File: src/rtl/cgra_isa_pkg.sv
// ============================================================================
// Module      : cgra_isa_pkg
// Description : Shared CGRA instruction-set definitions for fragment
//               sequencing: opcodes, field positions, error codes, states
//               and the dispatch bundle layout.
// Revision    : 1.0  initial release
// ============================================================================
`default_nettype none

package cgra_isa_pkg;

  // Opcode field [31:29]; 010 and 111 are reserved.
  localparam logic [2:0] OP_D0  = 3'b000;
  localparam logic [2:0] OP_D1  = 3'b001;
  localparam logic [2:0] OP_T   = 3'b011;
  localparam logic [2:0] OP_I   = 3'b100;
  localparam logic [2:0] OP_W   = 3'b101;
  localparam logic [2:0] OP_HDR = 3'b110;

  // Field positions shared by D/W words and the header.
  localparam int OP_MSB      = 31;
  localparam int OP_LSB      = 29;
  localparam int FUNCT_MSB   = 28;
  localparam int FUNCT_LSB   = 25;
  localparam int IMMAB_BIT   = 24;
  localparam int IMMLO_MSB   = 23;
  localparam int IMMLO_LSB   = 18;
  localparam int HDR_END_BIT = 28;
  localparam int IMMHI_W     = 26;
  localparam int IMMLO_W     = 6;

  // Error codes, lowest to highest priority.
  localparam logic [1:0] ERR_RSV     = 2'd0;
  localparam logic [1:0] ERR_OUTSIDE = 2'd1;
  localparam logic [1:0] ERR_DUP     = 2'd2;
  localparam logic [1:0] ERR_LOST    = 2'd3;

  typedef enum logic [0:0] {
    S_HDR  = 1'b0,
    S_BODY = 1'b1
  } seq_state_e;

  // Fully assembled instruction handed to dispatch.
  typedef struct packed {
    logic [2:0]  op;
    logic [3:0]  funct;
    logic        immab;
    logic [31:0] imm;
    logic [9:0]  offset;
    logic [23:0] ta;      // {ta4, ta3, ta2, ta1}
    logic [7:0]  tt;      // {tt4, tt3, tt2, tt1}
    logic        has_t;
    logic        has_i;
  } bundle_t;

endpackage

`default_nettype wire

File: src/rtl/prefix_buffer.sv
// ============================================================================
// Module      : prefix_buffer
// Description : Holds the pending T and I prefix fields until the next D/W
//               word consumes them. Clear wins over load so a prefix that
//               dangles at the end of a fragment is dropped.
// Revision    : 1.0  initial release
// ============================================================================
`default_nettype none

module prefix_buffer
  import cgra_isa_pkg::*;
(
  input  logic               clk,
  input  logic               rst_n,
  input  logic [IMMHI_W-1:0] word,
  input  logic               t_load,
  input  logic               i_load,
  input  logic               clear,
  output logic               t_pend,
  output logic               i_pend,
  output logic [11:0]        t_ta,    // {ta4, ta3}
  output logic [3:0]         t_tt,    // {tt4, tt3}
  output logic [IMMHI_W-1:0] immhi,
  output logic               dup
);

  logic               t_pend_q, t_pend_d;
  logic               i_pend_q, i_pend_d;
  logic [11:0]        t_ta_q, t_ta_d;
  logic [3:0]         t_tt_q, t_tt_d;
  logic [IMMHI_W-1:0] immhi_q, immhi_d;

  // Next prefix contents: a new prefix overwrites, clear drops everything.
  always_comb begin
    t_pend_d = t_pend_q;
    i_pend_d = i_pend_q;
    t_ta_d   = t_ta_q;
    t_tt_d   = t_tt_q;
    immhi_d  = immhi_q;
    if (t_load) begin
      t_pend_d = 1'b1;
      t_ta_d   = {word[13:8], word[5:0]};
      t_tt_d   = {word[15:14], word[7:6]};
    end
    if (i_load) begin
      i_pend_d = 1'b1;
      immhi_d  = word;
    end
    if (clear) begin
      t_pend_d = 1'b0;
      i_pend_d = 1'b0;
      t_ta_d   = '0;
      t_tt_d   = '0;
      immhi_d  = '0;
    end
  end

  // Prefix registers.
  always_ff @(posedge clk or negedge rst_n) begin
    if (!rst_n) begin
      t_pend_q <= 1'b0;
      i_pend_q <= 1'b0;
      t_ta_q   <= '0;
      t_tt_q   <= '0;
      immhi_q  <= '0;
    end else begin
      t_pend_q <= t_pend_d;
      i_pend_q <= i_pend_d;
      t_ta_q   <= t_ta_d;
      t_tt_q   <= t_tt_d;
      immhi_q  <= immhi_d;
    end
  end

  assign t_pend = t_pend_q;
  assign i_pend = i_pend_q;
  assign t_ta   = t_ta_q;
  assign t_tt   = t_tt_q;
  assign immhi  = immhi_q;
  assign dup    = (t_load && t_pend_q) || (i_load && i_pend_q);

endmodule

`default_nettype wire

File: src/rtl/fragment_sequencer.sv
// ============================================================================
// Module      : fragment_sequencer
// Description : Parses CGRA fragment headers, counts body words, merges T/I
//               prefixes into D/W words and emits one registered bundle per
//               D/W word over valid/ready. Protocol errors pulse err.
// Revision    : 1.0  initial release
// ============================================================================
`default_nettype none

module fragment_sequencer
  import cgra_isa_pkg::*;
#(
  parameter int NALLOC_W = 7,
  parameter int SEXT_IMM = 1
) (
  input  logic                clk,
  input  logic                rst_n,
  input  logic                in_valid,
  input  logic [31:0]         in_word,
  output logic                in_ready,
  output logic                out_valid,
  input  logic                out_ready,
  output logic [2:0]          out_op,
  output logic [3:0]          out_funct,
  output logic                out_immab,
  output logic [31:0]         out_imm,
  output logic [9:0]          out_offset,
  output logic [23:0]         out_ta,
  output logic [7:0]          out_tt,
  output logic                out_has_t,
  output logic                out_has_i,
  output logic [NALLOC_W-1:0] out_slot,
  output logic                frag_done,
  output logic                prog_done,
  output logic                err,
  output logic [1:0]          err_code
);

  localparam logic [NALLOC_W-1:0] C_ONE = {{(NALLOC_W-1){1'b0}}, 1'b1};

  seq_state_e          state_q, state_d;
  logic                end_q, end_d;
  logic [NALLOC_W-1:0] remaining_q, remaining_d;
  logic [NALLOC_W-1:0] slot_q, slot_d;
  bundle_t             bundle_q, bundle_d;
  logic                out_valid_q, out_valid_d;
  logic [NALLOC_W-1:0] out_slot_q, out_slot_d;
  logic                frag_done_q, frag_done_d;
  logic                prog_done_q, prog_done_d;
  logic                err_q, err_d;
  logic [1:0]          err_code_q, err_code_d;

  logic                accept;
  logic [2:0]          op;
  logic                is_hdr, is_d, is_w, is_t, is_i, is_rsv;
  logic [NALLOC_W-1:0] nalloc;
  logic [IMMLO_W-1:0]  immlo;
  bundle_t             bundle_new;

  logic                pb_t_load, pb_i_load, pb_clear;
  logic                pb_t_pend, pb_i_pend, pb_dup;
  logic [11:0]         pb_t_ta;
  logic [3:0]          pb_t_tt;
  logic [IMMHI_W-1:0]  pb_immhi;

  assign in_ready = !out_valid_q || out_ready;
  assign accept   = in_valid && in_ready;
  assign op       = in_word[OP_MSB:OP_LSB];
  assign nalloc   = in_word[NALLOC_W-1:0];
  assign immlo    = in_word[IMMLO_MSB:IMMLO_LSB];

  // Opcode decode.
  always_comb begin
    is_hdr = 1'b0;
    is_d   = 1'b0;
    is_w   = 1'b0;
    is_t   = 1'b0;
    is_i   = 1'b0;
    is_rsv = 1'b0;
    case (op)
      OP_D0, OP_D1: is_d   = 1'b1;
      OP_W:         is_w   = 1'b1;
      OP_T:         is_t   = 1'b1;
      OP_I:         is_i   = 1'b1;
      OP_HDR:       is_hdr = 1'b1;
      default:      is_rsv = 1'b1;
    endcase
  end

  // Prefixes are only captured inside a fragment; kept outside the main
  // next-state block so the duplicate flag has no path back through it.
  assign pb_t_load = accept && (state_q == S_BODY) && is_t;
  assign pb_i_load = accept && (state_q == S_BODY) && is_i;

  prefix_buffer u_prefix_buffer (
    .clk    (clk),
    .rst_n  (rst_n),
    .word   (in_word[IMMHI_W-1:0]),
    .t_load (pb_t_load),
    .i_load (pb_i_load),
    .clear  (pb_clear),
    .t_pend (pb_t_pend),
    .i_pend (pb_i_pend),
    .t_ta   (pb_t_ta),
    .t_tt   (pb_t_tt),
    .immhi  (pb_immhi),
    .dup    (pb_dup)
  );

  // Assemble a bundle from the current D/W word and pending prefixes.
  always_comb begin
    bundle_new        = '0;
    bundle_new.op     = op;
    bundle_new.funct  = in_word[FUNCT_MSB:FUNCT_LSB];
    bundle_new.immab  = in_word[IMMAB_BIT];
    bundle_new.has_t  = pb_t_pend;
    bundle_new.has_i  = pb_i_pend;
    bundle_new.offset = is_w ? in_word[9:0] : 10'd0;
    bundle_new.ta     = {pb_t_ta, (is_d ? {in_word[13:8], in_word[5:0]} : 12'd0)};
    bundle_new.tt     = {pb_t_tt, (is_d ? {in_word[15:14], in_word[7:6]} : 4'd0)};
    if (pb_i_pend) begin
      bundle_new.imm = {pb_immhi, immlo};
    end else if (SEXT_IMM != 0) begin
      bundle_new.imm = {{(32-IMMLO_W){immlo[IMMLO_W-1]}}, immlo};
    end else begin
      bundle_new.imm = {{(32-IMMLO_W){1'b0}}, immlo};
    end
  end

  // Sequencer next state: header parsing, body counting, bundle load and
  // error reporting. Later error assignments override earlier ones, which
  // gives the 3 > 2 > 1 > 0 priority.
  always_comb begin
    state_d     = state_q;
    end_d       = end_q;
    remaining_d = remaining_q;
    slot_d      = slot_q;
    bundle_d    = bundle_q;
    out_valid_d = out_valid_q && !out_ready;
    out_slot_d  = out_slot_q;
    frag_done_d = 1'b0;
    prog_done_d = prog_done_q;
    err_d       = 1'b0;
    err_code_d  = ERR_RSV;
    pb_clear    = 1'b0;

    if (accept) begin
      if (is_hdr) begin
        if (state_q == S_BODY) begin
          // Header inside a fragment aborts it silently apart from the error.
          err_d      = 1'b1;
          err_code_d = ERR_LOST;
          pb_clear   = 1'b1;
        end
        end_d       = in_word[HDR_END_BIT];
        remaining_d = nalloc;
        slot_d      = '0;
        prog_done_d = 1'b0;
        if (nalloc == '0) begin
          frag_done_d = 1'b1;
          prog_done_d = in_word[HDR_END_BIT];
          state_d     = S_HDR;
        end else begin
          state_d = S_BODY;
        end
      end else if (state_q == S_HDR) begin
        err_d      = 1'b1;
        err_code_d = ERR_OUTSIDE;
      end else begin
        remaining_d = remaining_q - C_ONE;
        slot_d      = slot_q + C_ONE;
        if (is_d || is_w) begin
          bundle_d    = bundle_new;
          out_valid_d = 1'b1;
          out_slot_d  = slot_q;
          pb_clear    = 1'b1;
        end
        if (is_rsv) begin
          err_d      = 1'b1;
          err_code_d = ERR_RSV;
        end
        if (pb_dup) begin
          err_d      = 1'b1;
          err_code_d = ERR_DUP;
        end
        if (remaining_q == C_ONE) begin
          frag_done_d = 1'b1;
          state_d     = S_HDR;
          if (end_q) begin
            prog_done_d = 1'b1;
          end
          // A prefix left over at the end of the fragment has no consumer.
          if (!(is_d || is_w) && (pb_t_pend || pb_i_pend || is_t || is_i)) begin
            err_d      = 1'b1;
            err_code_d = ERR_LOST;
            pb_clear   = 1'b1;
          end
        end
      end
    end
  end

  // State, counters and registered outputs.
  always_ff @(posedge clk or negedge rst_n) begin
    if (!rst_n) begin
      state_q     <= S_HDR;
      end_q       <= 1'b0;
      remaining_q <= '0;
      slot_q      <= '0;
      bundle_q    <= '0;
      out_valid_q <= 1'b0;
      out_slot_q  <= '0;
      frag_done_q <= 1'b0;
      prog_done_q <= 1'b0;
      err_q       <= 1'b0;
      err_code_q  <= ERR_RSV;
    end else begin
      state_q     <= state_d;
      end_q       <= end_d;
      remaining_q <= remaining_d;
      slot_q      <= slot_d;
      bundle_q    <= bundle_d;
      out_valid_q <= out_valid_d;
      out_slot_q  <= out_slot_d;
      frag_done_q <= frag_done_d;
      prog_done_q <= prog_done_d;
      err_q       <= err_d;
      err_code_q  <= err_code_d;
    end
  end

  assign out_valid  = out_valid_q;
  assign out_op     = bundle_q.op;
  assign out_funct  = bundle_q.funct;
  assign out_immab  = bundle_q.immab;
  assign out_imm    = bundle_q.imm;
  assign out_offset = bundle_q.offset;
  assign out_ta     = bundle_q.ta;
  assign out_tt     = bundle_q.tt;
  assign out_has_t  = bundle_q.has_t;
  assign out_has_i  = bundle_q.has_i;
  assign out_slot   = out_slot_q;
  assign frag_done  = frag_done_q;
  assign prog_done  = prog_done_q;
  assign err        = err_q;
  assign err_code   = err_code_q;

endmodule

`default_nettype wire

File: config.mk
export PLATFORM = ihp-sg13g2
export DESIGN_NAME = fragment_sequencer
export DESIGN_NICKNAME = d
export VERILOG_FILES = /design/src/rtl/cgra_isa_pkg.sv /design/src/rtl/prefix_buffer.sv /design/src/rtl/fragment_sequencer.sv
export SDC_FILE = /design/constraint.sdc
export NUM_CORES = 1
export LEC_CHECK = 0
export BUFFER_PORTS_ARGS = -buffer_cell sg13g2_buf_2
export CAP_MARGIN = 20
export CORE_ASPECT_RATIO = 1.4
export CORE_MARGIN = 20
export CORE_UTILIZATION = 40
export DETAILED_ROUTE_END_ITERATION = 8
export GPL_TIMING_DRIVEN = 0
export PLACE_DENSITY = 0.66
export SLEW_MARGIN = 20
export SYNTH_ARGS = -nofsm -noshare
export SYNTH_HDL_FRONTEND = slang
export SYNTH_SLANG_ARGS = --single-unit
File: constraint.sdc
create_clock -name clk -period 1.6 [get_ports clk]
set_clock_uncertainty 0.05 [all_clocks]
set_input_delay 0.08 -clock clk [delete_from_list [all_inputs] [get_ports clk]]
set_output_delay 0.08 -clock clk [all_outputs]
set_load 0.05 [all_outputs]
Word level (Yosys, flattened, before mapping):

Cells that the tools add are included.

* register bits after elaboration: 157
* input bits: 36
* output and inout port bits: 98

* add/subtract/negate cells: 2
* equal/unequal tests: 6
* muxes and demuxes: 62
* bitwise logic cells: 1
* reduce and logical (&&, ||, !) cells: 30

Operators by type and width (number)
* 26-bit 2-to-1 mux: 2
* 1-bit 2-to-1 mux: 41
* 12-bit 2-to-1 mux: 3
* 32-bit 2-to-1 mux: 1
* 7-bit 2-to-1 mux: 4
* 2-bit 2-to-1 mux: 7
* 4-bit 2-to-1 mux: 3
* 10-bit 2-to-1 mux: 1
* 2-bit nonzero test: 5
* 3-bit == test (second input constant): 3
* 1-bit logical AND: 8
* 4-bit AND reduction: 2
* 7-bit by 1-bit adder with 7-bit output (second input constant): 1
* 7-bit by 1-bit == test with 1-bit output (second input constant): 1
* 7-bit logical NOT: 1
* 7-bit by 1-bit subtractor with 7-bit output (second input constant): 1
* 1-bit logical OR: 6
* 6-bit OR reduction: 1
* 2-bit AND reduction: 2
* 3-bit by 1-bit == test with 1-bit output (second input constant): 1
* 3-bit by 2-bit == test with 1-bit output (second input constant): 1
* 1-bit logical NOT: 3
* 3-bit logical NOT: 1
* 2-bit OR reduction: 1
* 1-bit NOT: 1

Longest topological paths before layout:

Gate-level depths: netlist (run 1).

* depth after elaboration: 13
* gate-level depth with buffers: 9
* gate-level depth less buffers: 6

Hierarchy:

A second synthesis (run 1) with hierarchy kept.

* cell total of the unflattened synthesis: 642
* area, all modules: 12834.7 um2

By module, submodules not included
* fragment_sequencer: times used 1, cells an instance 451, area each 8991.8 um2, seq. area each 5535.7 um2
* prefix_buffer: times used 1, cells an instance 191, area each 3842.9 um2, seq. area each 2155.5 um2

Least setup slack after synthesis (run 1):

OpenSTA, ideal clock, no wires.

* kind: register to register
* start: register out_valid_q, in the netlist out_valid
* end: register u_prefix_buffer.immhi_q[10], in the netlist u_prefix_buffer.immhi[10]
* setup time: 0.122 ns
* arrival time: 1.112 ns
* slack: 0.315 ns
* stages on the path, launching flop included: 10
* period minus slack after synthesis: 1.285 ns
* path through: dfrbpq_1 -> nor2b_1 -> buf_4 -> inv_2 -> nand2b_2 -> nor3_1 -> buf_2 -> buf_8 -> nand2_1 -> a21oi_1

* cells in the longest elaborated chain, start to end: 6
* elaborated cells between the ends (all ways): 8

RTL lines
* start, declared: line fragment_sequencer.sv:46 `logic out_valid_q, out_valid_d;`
* start signal, assigned: line fragment_sequencer.sv:223 `out_valid_q <= out_valid_d;`
* 1-bit logical NOT (*): line fragment_sequencer.sv:66 `assign in_ready = !out_valid_q || out_ready;`
* 1-bit logical OR (*): line fragment_sequencer.sv:66
* net in_ready: line fragment_sequencer.sv:20 `output logic in_ready,`
* 1-bit logical AND (*): line fragment_sequencer.sv:67 `assign accept = in_valid && in_ready;`
* 1-bit logical AND (2 in series): line fragment_sequencer.sv:93 `assign pb_i_load = accept && (state_q == S_BODY) && is_i;`
* 2-bit nonzero test (no source line)
* end signal, assigned: line prefix_buffer.sv:71 `immhi_q <= immhi_d;`
* end, declared: line prefix_buffer.sv:31 `logic [IMMHI_W-1:0] immhi_q, immhi_d;`

Mark *: on every way through the listed nets, which the timed path passes. The rest lies on a longest branch.
A chain may end at the register's enable or synchronous reset.

Final worst setup path (run 1):

* start: register out_valid_q, in the netlist out_valid
* end: register u_prefix_buffer.immhi_q[13], in the netlist u_prefix_buffer.immhi[13]

* cells in the longest elaborated chain, start to end: 6
* elaborated cells between the ends (all ways): 8

RTL lines (line)
* 1-bit logical NOT (*): fragment_sequencer.sv:66
* 1-bit logical OR (*): fragment_sequencer.sv:66
* 1-bit logical AND (*): fragment_sequencer.sv:67
* 1-bit logical AND (2 in series): fragment_sequencer.sv:93
* 2-bit nonzero test (no source line)

Mark *: on every way between the ends. The rest lies on a longest branch, timed or not.

==> results, run 1 <==
- 0 antenna diodes ended up in the layout.
- The per-instance average area after synthesis is 19.2 um2.
- Global routing consumed, on the Metal2 layer, 23.2% of the routing resources.
- Summed over all layers, the routed wires come to between 20000 and 30000 um.
- The TritonCTS clock tree is built.
- The area of the multi-input gates is between 0.004 and 0.005 mm2.
- The die is 249 um tall.
- The measured slew at the worst slew-check pin is 0.347 ns.
- The area of all placed cells without fillers is 0.0162 mm2.
- Counting along the longest clock path gives a buffer depth of 3.
- Clock tree synthesis found a total of between 150 and 200 sinks.
- In the global route stage, Metal3 resource usage came out at around an eighth.
- The count of fill cells added during filler insertion is roughly 1700.
- Dividing the final minimum period by the clock period gives 93.2%.
- The DRC violation total after the first TritonRoute iteration is ~310.
- In this run the worst path has a maximum fanout of 8.
- Across the whole layout, storage elements account for about 0.0077 mm2.
- The total instance count after detailed placement is 843.
- The maximum number of pins on one net before global-route repair is 17.
- The net count of the mapped netlist is approximately 700.
- The clock-pin slew of the registers on the worst-case setup and hold paths is about 0.030 ns.
- After synthesis, the netlist uses 33 different library cells.
- The cell at the root of the clock tree is buf_8.
- The final cell utilization of the core is 53.6%.
- The ratio of routed vias to standard cells is 6.24.
- For this run, global-route usage on Metal4 was measured as 0%.
- The number of max-capacitance violations reported is 0.
- The routed layout has 5808 vias.
- The setup TNS is 0 ns.
- In this run the count of I/O pins placed on the die edge is ~130.
- The synthesis-to-layout area growth is 30.5%.
- The proportion of netlist area held by the largest area contributor is approximately three fifths.
- The synthesized netlist cell count is approximately 650.
- The total overflow left after global routing is 0.
- The element type at the critical path end is a flip-flop.
- The sequential-to-total area share from yosys stat is between 60% and 70%.
- The count of final hold-check violations is 0.
- The fraction of final layout cells sized beyond drive strength 1 is around a quarter.
- The clock period minus final worst setup slack is about 1.5 ns.
- During tapcell insertion the tool placed 0 well taps.
- The last weighted congestion value of the routability-driven placer is ~0.51.
- Port buffering added 131 buffers.
- The post-synthesis cell type with the largest combined area is dfrbpq_1.
- Once detail routing completed, the nets flagged for antenna violations numbered 0.
- The most common cell after layout, fill and taps aside is buf_2.
- The total area inside the core boundary comes to a little over 0.03 mm2.
- The wire-length estimate of the detail-placed layout is 22200 um.
- By area the synthesized netlist is led by dfrbpq_1, nand2_1, a21oi_1.
- For this run, the number of Yosys warnings is 1.
- The routed wirelength normalized by instance count is 31.8 um.
- The final reports fail on fanout limit.
- The post-synthesis sequential element count is 157.
- The final setup violation count is 0.
- The kind of launch point of the worst setup path is a flip-flop.
- For this run, the post-layout net count is slightly below 1000.
- The max-slew violation total from the final report came to 0.
- The critical path class is reg -> reg.
- The post-synth design cell area is about 0.012 mm2.
- The global routing usage summed across all routing layers is around 8.5%.
- The number of global-route vias before repair was 5964.
- The leakage power is approximately 0.99 uW.
- The worst-case IR drop observed on VDD is 9.52 mV.
- After detailed placement, the total cell area comes to 0.0141 mm2.
- The initial antenna violation count is 0.
- The H-tree generated during clock tree synthesis spans 5 levels.
- The first global-routing pass estimated 44500 um of wire.
- Dividing total power by cell area gives a power density of 894 mW/mm2.
- The number of max-fanout violations in the final report is 1.
- Setup repair after global routing left no endpoint under its margin.
- The worst pin sits at a relative slew slack of ~86%.
- The design draws ~14000 uW.
- The run finished, with violations left.
- The number of buffers inserted during clock tree synthesis is 49.
- In the layout the commonest cells are buf_2, nand2_1, dfrbpq_1.
- Before antenna repair, the detailed router went through 4 iterations.
- The worst hold-check path type is in -> reg.
- The later pin in the worst-skew pair is clocked with a latency of 0.36 ns.
- STA puts the critical path data arrival time at between 1.5 and 2 ns.
- The starting utilization of the core area is 41.0%.
- In the routed design, unresolved DRC markers number 0.
- The maximum clock frequency is around 670 MHz.
- STA puts the critical path data required time at ~1.8 ns.
- The finished layout holds 931 standard cells, fillers aside.
- The floorplan has between 50 and 60 rows.
- In this run the horizontal extent of the chip is between 150 and 200 um.
- The peak-usage layer in the global routing report is Metal2.
- The die covers around 0.047 mm2.
[critical path, cell delays in order, from the launching register on]
cell and delay (ns):
dfrbpq_1 0.17, nor2b_1 0.11, buf_4 0.13, nor2_2 0.06
buf_2 0.12, nand3b_1 0.06, buf_2 0.09, buf_2 0.13
buf_2 0.12, buf_2 0.13, nand2_1 0.09, a21oi_1 0.09
[state kept, by name, summed over array words and instances (netlist names), 2 cells and up]
signal / flops
err_code: 2
out_funct: 4
out_imm: 32
out_offset: 10
out_op: 3
out_slot: 7
out_ta: 24
out_tt: 8
remaining_q: 7
slot_q: 7
u_prefix_buffer.immhi: 26
u_prefix_buffer.t_ta: 12
u_prefix_buffer.t_tt: 4
[synth_stat cells, drive strengths merged]
cell type and number:
nor2b 4, a21o 2, and3 4, nand2b 7, dfrbpq 157, nor4 2
inv 17, and2 5, nand3b 4, mux2 36, nor2 21, nor3 10
or4 1, nand3 8, a21oi 80, a221oi 1, xor2 5, a22oi 14
nand4 1, xnor2 1, o21ai 60, buf 48, nand2 160
[layer usage]
layer	share of wire [%]	vias up	wire length, um
Metal1	-	2879	-
Metal2	57	2782	16700
Metal3	41	147	12000
Metal4	2.9	0	855
Metal5	0	-	0
[through the flow]
step,hold slack [ns],setup slack (ns)
final,0.0523,0.108
after global routing,0.0546,0.00346
after CTS,0.0337,0.00294
after detailed placement,0.216,-0.462
after global placement,0.199,-0.736
after floorplan,0.127,0.315
[where the power goes]
group	switching, uW	internal, uW
Clock	1330	2970
Combinational	2100	985
Sequential	374	6730
[layout make-up]
class	count	share of cell area [%]
inverter	17	0.582
multi-input combinational	426	24.8
sequential	157	47.4
buffer	48	3.80
clock inverter	3	0.101
timing repair buffer	231	14.0
clock buffer	49	9.28
[worst paths after layout]
| check | end | cells past startpoint | slack, ns | from |
|---|---|---|---|---|
| worst min-delay path | out_offset[0] | 5 | 0.05 | in_word[30] |
| worst min register to register | out_op[1] | 1 | 0.22 | out_op[1] |
| worst max register to register | u_prefix_buffer.immhi[13] | 11 | 0.11 | out_valid |
| min in group asynchronous | u_prefix_buffer.t_pend | 2 | 0.07 | rst_n |
| worst max-delay path | u_prefix_buffer.immhi[13] | 11 | 0.11 | out_valid |
| max in group asynchronous | out_slot[0] | 5 | 0.65 | rst_n |
[what timing repair did]
item | in CTS | in global routing
hold buffers | 34 | 0
setup endpoints to repair | 80 | 83
setup buffers | 1 | 1
endpoints found under the hold margin | 94 | 0
gates resized for setup | 8 | 12
pin swaps | 1 | 2
[kinds of logic (layout without fill, tap and decap cells)]
group                  count (synthesis)  after routing  synth area share (%)
AO/OA/AOI/OAI                        157            157                  11.8
XOR/XNOR                               6              6                 0.701
buffers and inverters                 65            348                  5.73
flip-flops                           157            157                  61.9
multiplexers                          36             36                  5.26
AND/OR/NAND/NOR                      227            227                  14.6
Power figures use the tool's default switching activity.
==> inputs of run 2 (changes only) <==
Settings changed: CTS_BUF_LIST set to sg13g2_buf_4 sg13g2_buf_8, GPL_ROUTABILITY_DRIVEN set to 0, REMOVE_ABC_BUFFERS set to 1.
==> results, run 2 (synthesis gave the netlist of run 1 again) <==
- The global routing usage summed across all routing layers is 8.19%.
- Clock-pin slew was measured on the worst setup and hold paths at 0.03 ns.
- The worst-case IR drop observed on VDD is 26.0 mV.
- Traced cell by cell, the critical path runs through nand2_2 -> nor2_2 -> nand3_1 -> buf_2 -> buf_1 -> nand2_1 -> a21oi_1.
- The data arrival time of the worst path is 1.61 ns.
- The tool flagged a number of max-cap violations equal to 0.
- The max-slew violation total from the final report was 0.
- The die is ~190 um wide.
- The maximum cell stage delay along the critical path is roughly 0.23 ns.
- Summed over all nets, the half-perimeter wirelength after detailed placement is about 20000 um.
- The setup TNS is 0 ns.
- The placeable core region is 0.0303 mm2.
- The maximum clock frequency is approximately 680 MHz.
- The initial antenna violation count is 0.
- The routed wirelength normalized by instance count is 31.4 um.
- The worst hold-check path type is in -> reg.
- The number of DRC violations after detailed routing is 0.
- In the finished design, the share of the clock period the worst path needs comes to 92.5%.
- For this block, the routed nets add up to about 29000 um of wire.
- The placement row count is between 50 and 60.
- The maximum number of pins on one net before global-route repair is 17.
- The global-route wire length before repair is 43200 um.
- The number of antenna diodes in the final layout is 0.
- The later pin in the worst-skew pair is clocked with a latency of 0.30 ns.
- Cells with a size suffix above 1 make up 24.8% of the layout.
- The Metal2 wire length is between 15000 and 20000 um.
- Setup repair after global routing could not meet its margin everywhere.
- The quantity of I/O buffers inserted on ports is around 130.
- The top cell types in the final layout, fill and taps aside, are nand2_1, dfrbpq_1, buf_2.
- In this run the number of H-tree levels came out at 5.
- The die outline height is around 250 um.
- The total number of nets in the final design is ~940.
- The die covers ~0.047 mm2.
- After detailed routing, the number of vias per cell comes to 6.09.
- The leakage power is 1.03 uW.
- The total overflow left after global routing is 0.
- From synthesis to final layout, the design area changed by 24.8%.
- The run finished, with violations left.
- For the worst setup path, the data required time is approximately 1.7 ns.
- The first detailed-routing pass ran for 4 iterations.
- The number of buffers inserted during clock tree synthesis is 49.
- For this configuration, the core starts out at a cell density of 41.0%.
- The final reports fail on fanout limit.
- The library cell used most frequently in the layout, excluding fill and tap cells, is nand2_1.
- TritonCTS built the clock tree.
- The I/O pin count is about 130.
- The worst-path cell with the longest stage delay is nand3_1.
- The routed design uses between 600 and 700 um of Metal4 wire.
- The power per unit of standard cell area is 876 mW/mm2.
- The maximum buffer depth of the clock tree is 3.
- The number of global-route vias before repair is 5798.
- The number of clock sinks seen by CTS is 157.
- The final setup violation count is 0.
- The number of buffers and inverters on the critical path is 2.
- The register with the most flip-flops in the layout has 32 of them.
- Across all register-to-register paths, the minimum setup slack is between 0.1 and 0.15 ns.
- For this block, the initial DRC count from the detailed router was ~290.
- The element type at the critical path end is a flip-flop.
- Final hold analysis gives a worst-case slack of about 0.044 ns.
- The post-route antenna net violation count is 0.
- For the pin with the worst max-slew slack, the measured transition is roughly 0.39 ns.
- The kind of launch point of the worst setup path is a flip-flop.
- The number of max-fanout violations in the final report was 1.
- The count of fill cells added during filler insertion is approximately 1700.
- The total vias in the final route is 5536.
- The clock period minus final worst setup slack is ~1.5 ns.
- For this floorplan the total number of well-tap instances is 0.
- The cell at the root of the clock tree is buf_8.
- The family with the most delay on the worst path is simple AND/OR/NAND/NOR gates.
- The critical path class is reg -> reg.
- The worst slew margin relative to its limit is between 80% and 90%.
- The count of final hold-check violations is 0.
- The largest fanout of any net on the critical path is 8.
- The routed design uses about 13000 um of Metal3 wire.
[run 2: area by class of cell]
cell class                      count  area [um2]  share of cell area [%]
Clock buffer                       49        1160                    7.46
Clock inverter                      3        16.3                   0.105
Inverter                           17        94.3                   0.609
Multi-Input combinational cell    426        4020                    26.0
Sequential cell                   157        7690                    49.6
Timing Repair Buffer              257        2510                    16.2
[run 2: worst min-delay path, cell delays in order]
cell     delay [ns]
buf_2          0.09
nor2_2         0.08
nand2_1        0.06
o21ai_1        0.06
[run 2: path summary, 6_finish.rpt]
path                             start                      end  depth (start not counted)
min in group asynchronous        rst_n  u_prefix_buffer.t_tt[0]                          2
max reg2reg                    state_q  u_prefix_buffer.t_ta[9]                          7
max                            state_q  u_prefix_buffer.t_ta[9]                          7
max in group asynchronous        rst_n            out_offset[3]                          5
min                        in_word[31]                out_ta[6]                          4
min reg2reg                  out_op[1]                out_op[1]                          1
[run 2: metal layers]
layer   vias to the layer above  share of wire (%)  GRT usage (%)
Metal3                       89                 45           12.7
Metal2                     2618                 53           20.9
Metal4                        5                2.4          0.105
Metal1                     2824                  -              -
Metal5                        -              0.077              0
[run 2: metrics by stage]
stage / setup slack, ns / cell area, um2 / instances / total power [uW] / util (%)
detailed placement: -0.313 / 13600 / 820 / 10100 / 45.1
floorplan: -2.69 / 11800 / 600 / 9090 / -
global placement: -4.34 / 13000 / 733 / 10100 / 43.0
global route: -0.00432 / 15500 / 909 / 14100 / 51.2
CTS: 0.00728 / 15400 / 906 / 13600 / 50.9
finish: 0.120 / 15500 / 909 / 13600 / 51.2
[run 2: timing repair]
item,4_1_cts,5_1_grt
gates cloned,0,0
gates resized for setup,25,16
pin swaps,2,2
hold buffers,32,0
hold endpoints to repair,86,0
setup buffers,2,4
setup endpoints to repair,110,72
[run 2: where the power goes]
part,total (uW),switching (uW),internal (uW)
logic,3030,2090,944
registers,7090,361,6730
clock network,3460,1210,2240
==> inputs of run 3 (changes only) <==
Settings changed: PLACE_DENSITY 0.66 to unset, PLACE_DENSITY_LB_ADDON set to 0.1.
==> results, run 3 (synthesis gave the netlist of run 1 again) <==
- Detailed routing placed a total of 12500 um of wire on Metal3.
- The remaining global-route overflow is 0.
- In the routed design, unresolved DRC markers number 0.
- The number of max-fanout violations in the final report is 1.
- The total number of nets in the final design is between 900 and 1000.
- Dividing the detail-routed wire length by the instance count gives roughly 31 um.
- The global-route wire length before repair is between 40000 and 50000 um.
- The count of final hold-check violations is 0.
- The synthesis-to-layout area growth is 24.7%.
- Buffers inserted during clock tree synthesis total 49.
- The wire-length estimate of the detail-placed layout is 20900 um.
- The worst path uses roughly 93% of the clock period.
- The total vias in the final route is around 5500.
- During placement, the flow inserted port buffers numbering ~130.
- The number of max-capacitance violations reported is 0.
- The run finished, with violations left.
- The starting utilization of the core area is between 40% and 50%.
- Tap insertion was completed with 0 tapcells.
- The most common cell after layout, fill and taps aside is nand2_1.
- In this run the deepest clock path goes through 3 buffers.
- The cell depth of the worst min-delay path is 4.
- The placeable core region is 0.0303 mm2.
- The total area of sequential cells is 0.00769 mm2.
- The checks that failed: fanout limit.
- The start point of the worst hold path is in_word[30].
- The number of antenna cells inserted is 0.
- Across all setup checks in the final design, the least slack found is roughly 0.11 ns.
- The die is ~250 um tall.
- In the layout the commonest cells are nand2_1, dfrbpq_1, buf_2.
- The register with the most flip-flops in the layout has 32 of them.
- The number of clock sinks seen by CTS is ~160.
- The final wirelength is ~28000 um.
- At the worst endpoint, the required time is approximately 1.7 ns.
- Clock-pin slew was measured on the worst setup and hold paths at around 0.03 ns.
- The maximum clock frequency is 672 MHz.
- Once layout is complete, the utilization of the core stands at roughly half.
- In this run the static leakage power is around 1.0 uW.
- STA classifies the critical path startpoint as a flip-flop.
- Setup violations remaining at the end of the flow were counted as 0.
- In this run the register-to-register setup slack is 0.11 ns.
- In the final routing, the length of wire on Metal2 measures around 15000 um.
- The endpoint identified for the worst register-to-register timing path is out_funct[0].
- The ratio of routed vias to standard cells is 6.03.
- The critical path in this run is classified as reg -> reg.
- The worst slew margin relative to its limit is 87.2%.
- The measured slew at the worst slew-check pin is about 0.32 ns.
- The placement row count is 54.
- Entering global routing, the biggest net connects 17 pins.
- ~130 I/O pins were placed.
- The highest layer used for signal routing is Metal5.
- For this run, the detailed router's first-pass iteration total came to 4.
- Cells with a size suffix above 1 make up between 20% and 30% of the layout.
- The worst register-to-register path begins at out_valid.
- The number of global-route vias before repair is between 5000 and 6000.
- The worst hold-check path type is in -> reg.
- The maximum level of the CTS H-tree is 5.
- The element type at the critical path end is a flip-flop.
- The area of the multi-input gates is ~0.0040 mm2.
- The cell at the root of the clock tree is buf_8.
- The power per unit of standard cell area is slightly below 900 mW/mm2.
- The largest fanout of any net on the critical path is 8.
- The clock reaches the later pin of the worst-skew pair after 0.31 ns.
- The floorplan die area is roughly 0.047 mm2.
- The Metal4 layer wire length in the routed design is approximately 660 um.
- In this run the remaining antenna-violating nets after routing total 0.
- The worst IR drop on VDD is roughly 11 mV.
- Fill cells in the final layout number between 1500 and 2000.
- For hold timing, the worst endpoint is err_code[1].
- The clock period minus final worst setup slack is between 1 and 1.5 ns.
- Timing analysis after detailed placement gives a worst setup slack of -0.433 ns.
- The max-slew violation total from the final report is 0.
- The depth of the most critical reg-to-reg path is 8.
- The die is 189 um wide.
- The initial antenna violation count is 0.
- The TritonCTS clock tree is built.
- Data arrives at the worst endpoint at about 1.6 ns.
- Across every metal layer, demand over resource in global routing totals a little over 8%.
- The detailed router finished its first iteration with 206 violations.
## run 3: changes by cell type in the layout (fill, tap and decap cells not counted), sizes merged
cell / previous run / this run
buf: 274 / 280
## run 3: power by group
part | internal, uW | switching, uW
sequential | 6730 | 377
combinational | 930 | 2070
clock | 2240 | 1190
## run 3: area by class of cell
cell class                 instances  area share, %
multi-input combinational        426           26.0
timing repair buffer             263           16.1
clock buffer                      49           7.46
clock inverter                     3          0.105
sequential                       157           49.7
inverter                          17          0.609
## run 3: per-stage QoR
stage	cell area (um2)	cells	TNS [ns]	total power, uW	hold slack [ns]
after detailed placement	13700	825	-14.47	10100	0.215
after floorplan	11800	600	-269.33	9090	0.127
after global placement	13000	733	-580.14	10100	0.209
final	15500	915	0	13500	0.0238
after global routing	15500	915	-0.000444	14100	0.0281
after CTS	15400	914	0	13600	0.00924
## run 3: timing repair
| action | 4_1_cts | 5_1_grt |
|---|---|---|
| hold buffers | 32 | 0 |
| setup buffers | 6 | 2 |
| pin swaps | 4 | 0 |
| hold endpoints to repair | 86 | 0 |
| endpoints found under the setup margin | 117 | 69 |
| resized for setup | 4 | 14 |
## run 3: worst max path at each step
stage	from	to	slack (ns)	depth (start not counted)
3_5_place_dp	out_valid	out_ta[17]	-0.43	9
3_3_place_gp	state_q	out_has_i	-4.24	4
2_1_floorplan	out_valid	out_has_i	-2.69	4
4_1_cts	out_valid	out_imm[3]	0.03	8
6_report	out_valid	out_funct[0]	0.11	8
5_1_grt	out_valid	out_imm[4]	-0.0004	8
## run 3: metal layers
layer / global-route usage (%) / vias to the layer above
Metal1: - / 2842
Metal2: 20.2 / 2593
Metal3: 12.7 / 77
Metal4: 0.276 / 2
Metal5: 0 / -
## run 3: critical path, stage by stage, from the launching register on
cell and delay [ns]:
dfrbpq_1 0.18, nor2b_2 0.18, nor2_2 0.10, nand3b_1 0.09, buf_4 0.12, buf_4 0.11
buf_1 0.13, buf_1 0.20, mux2_1 0.20
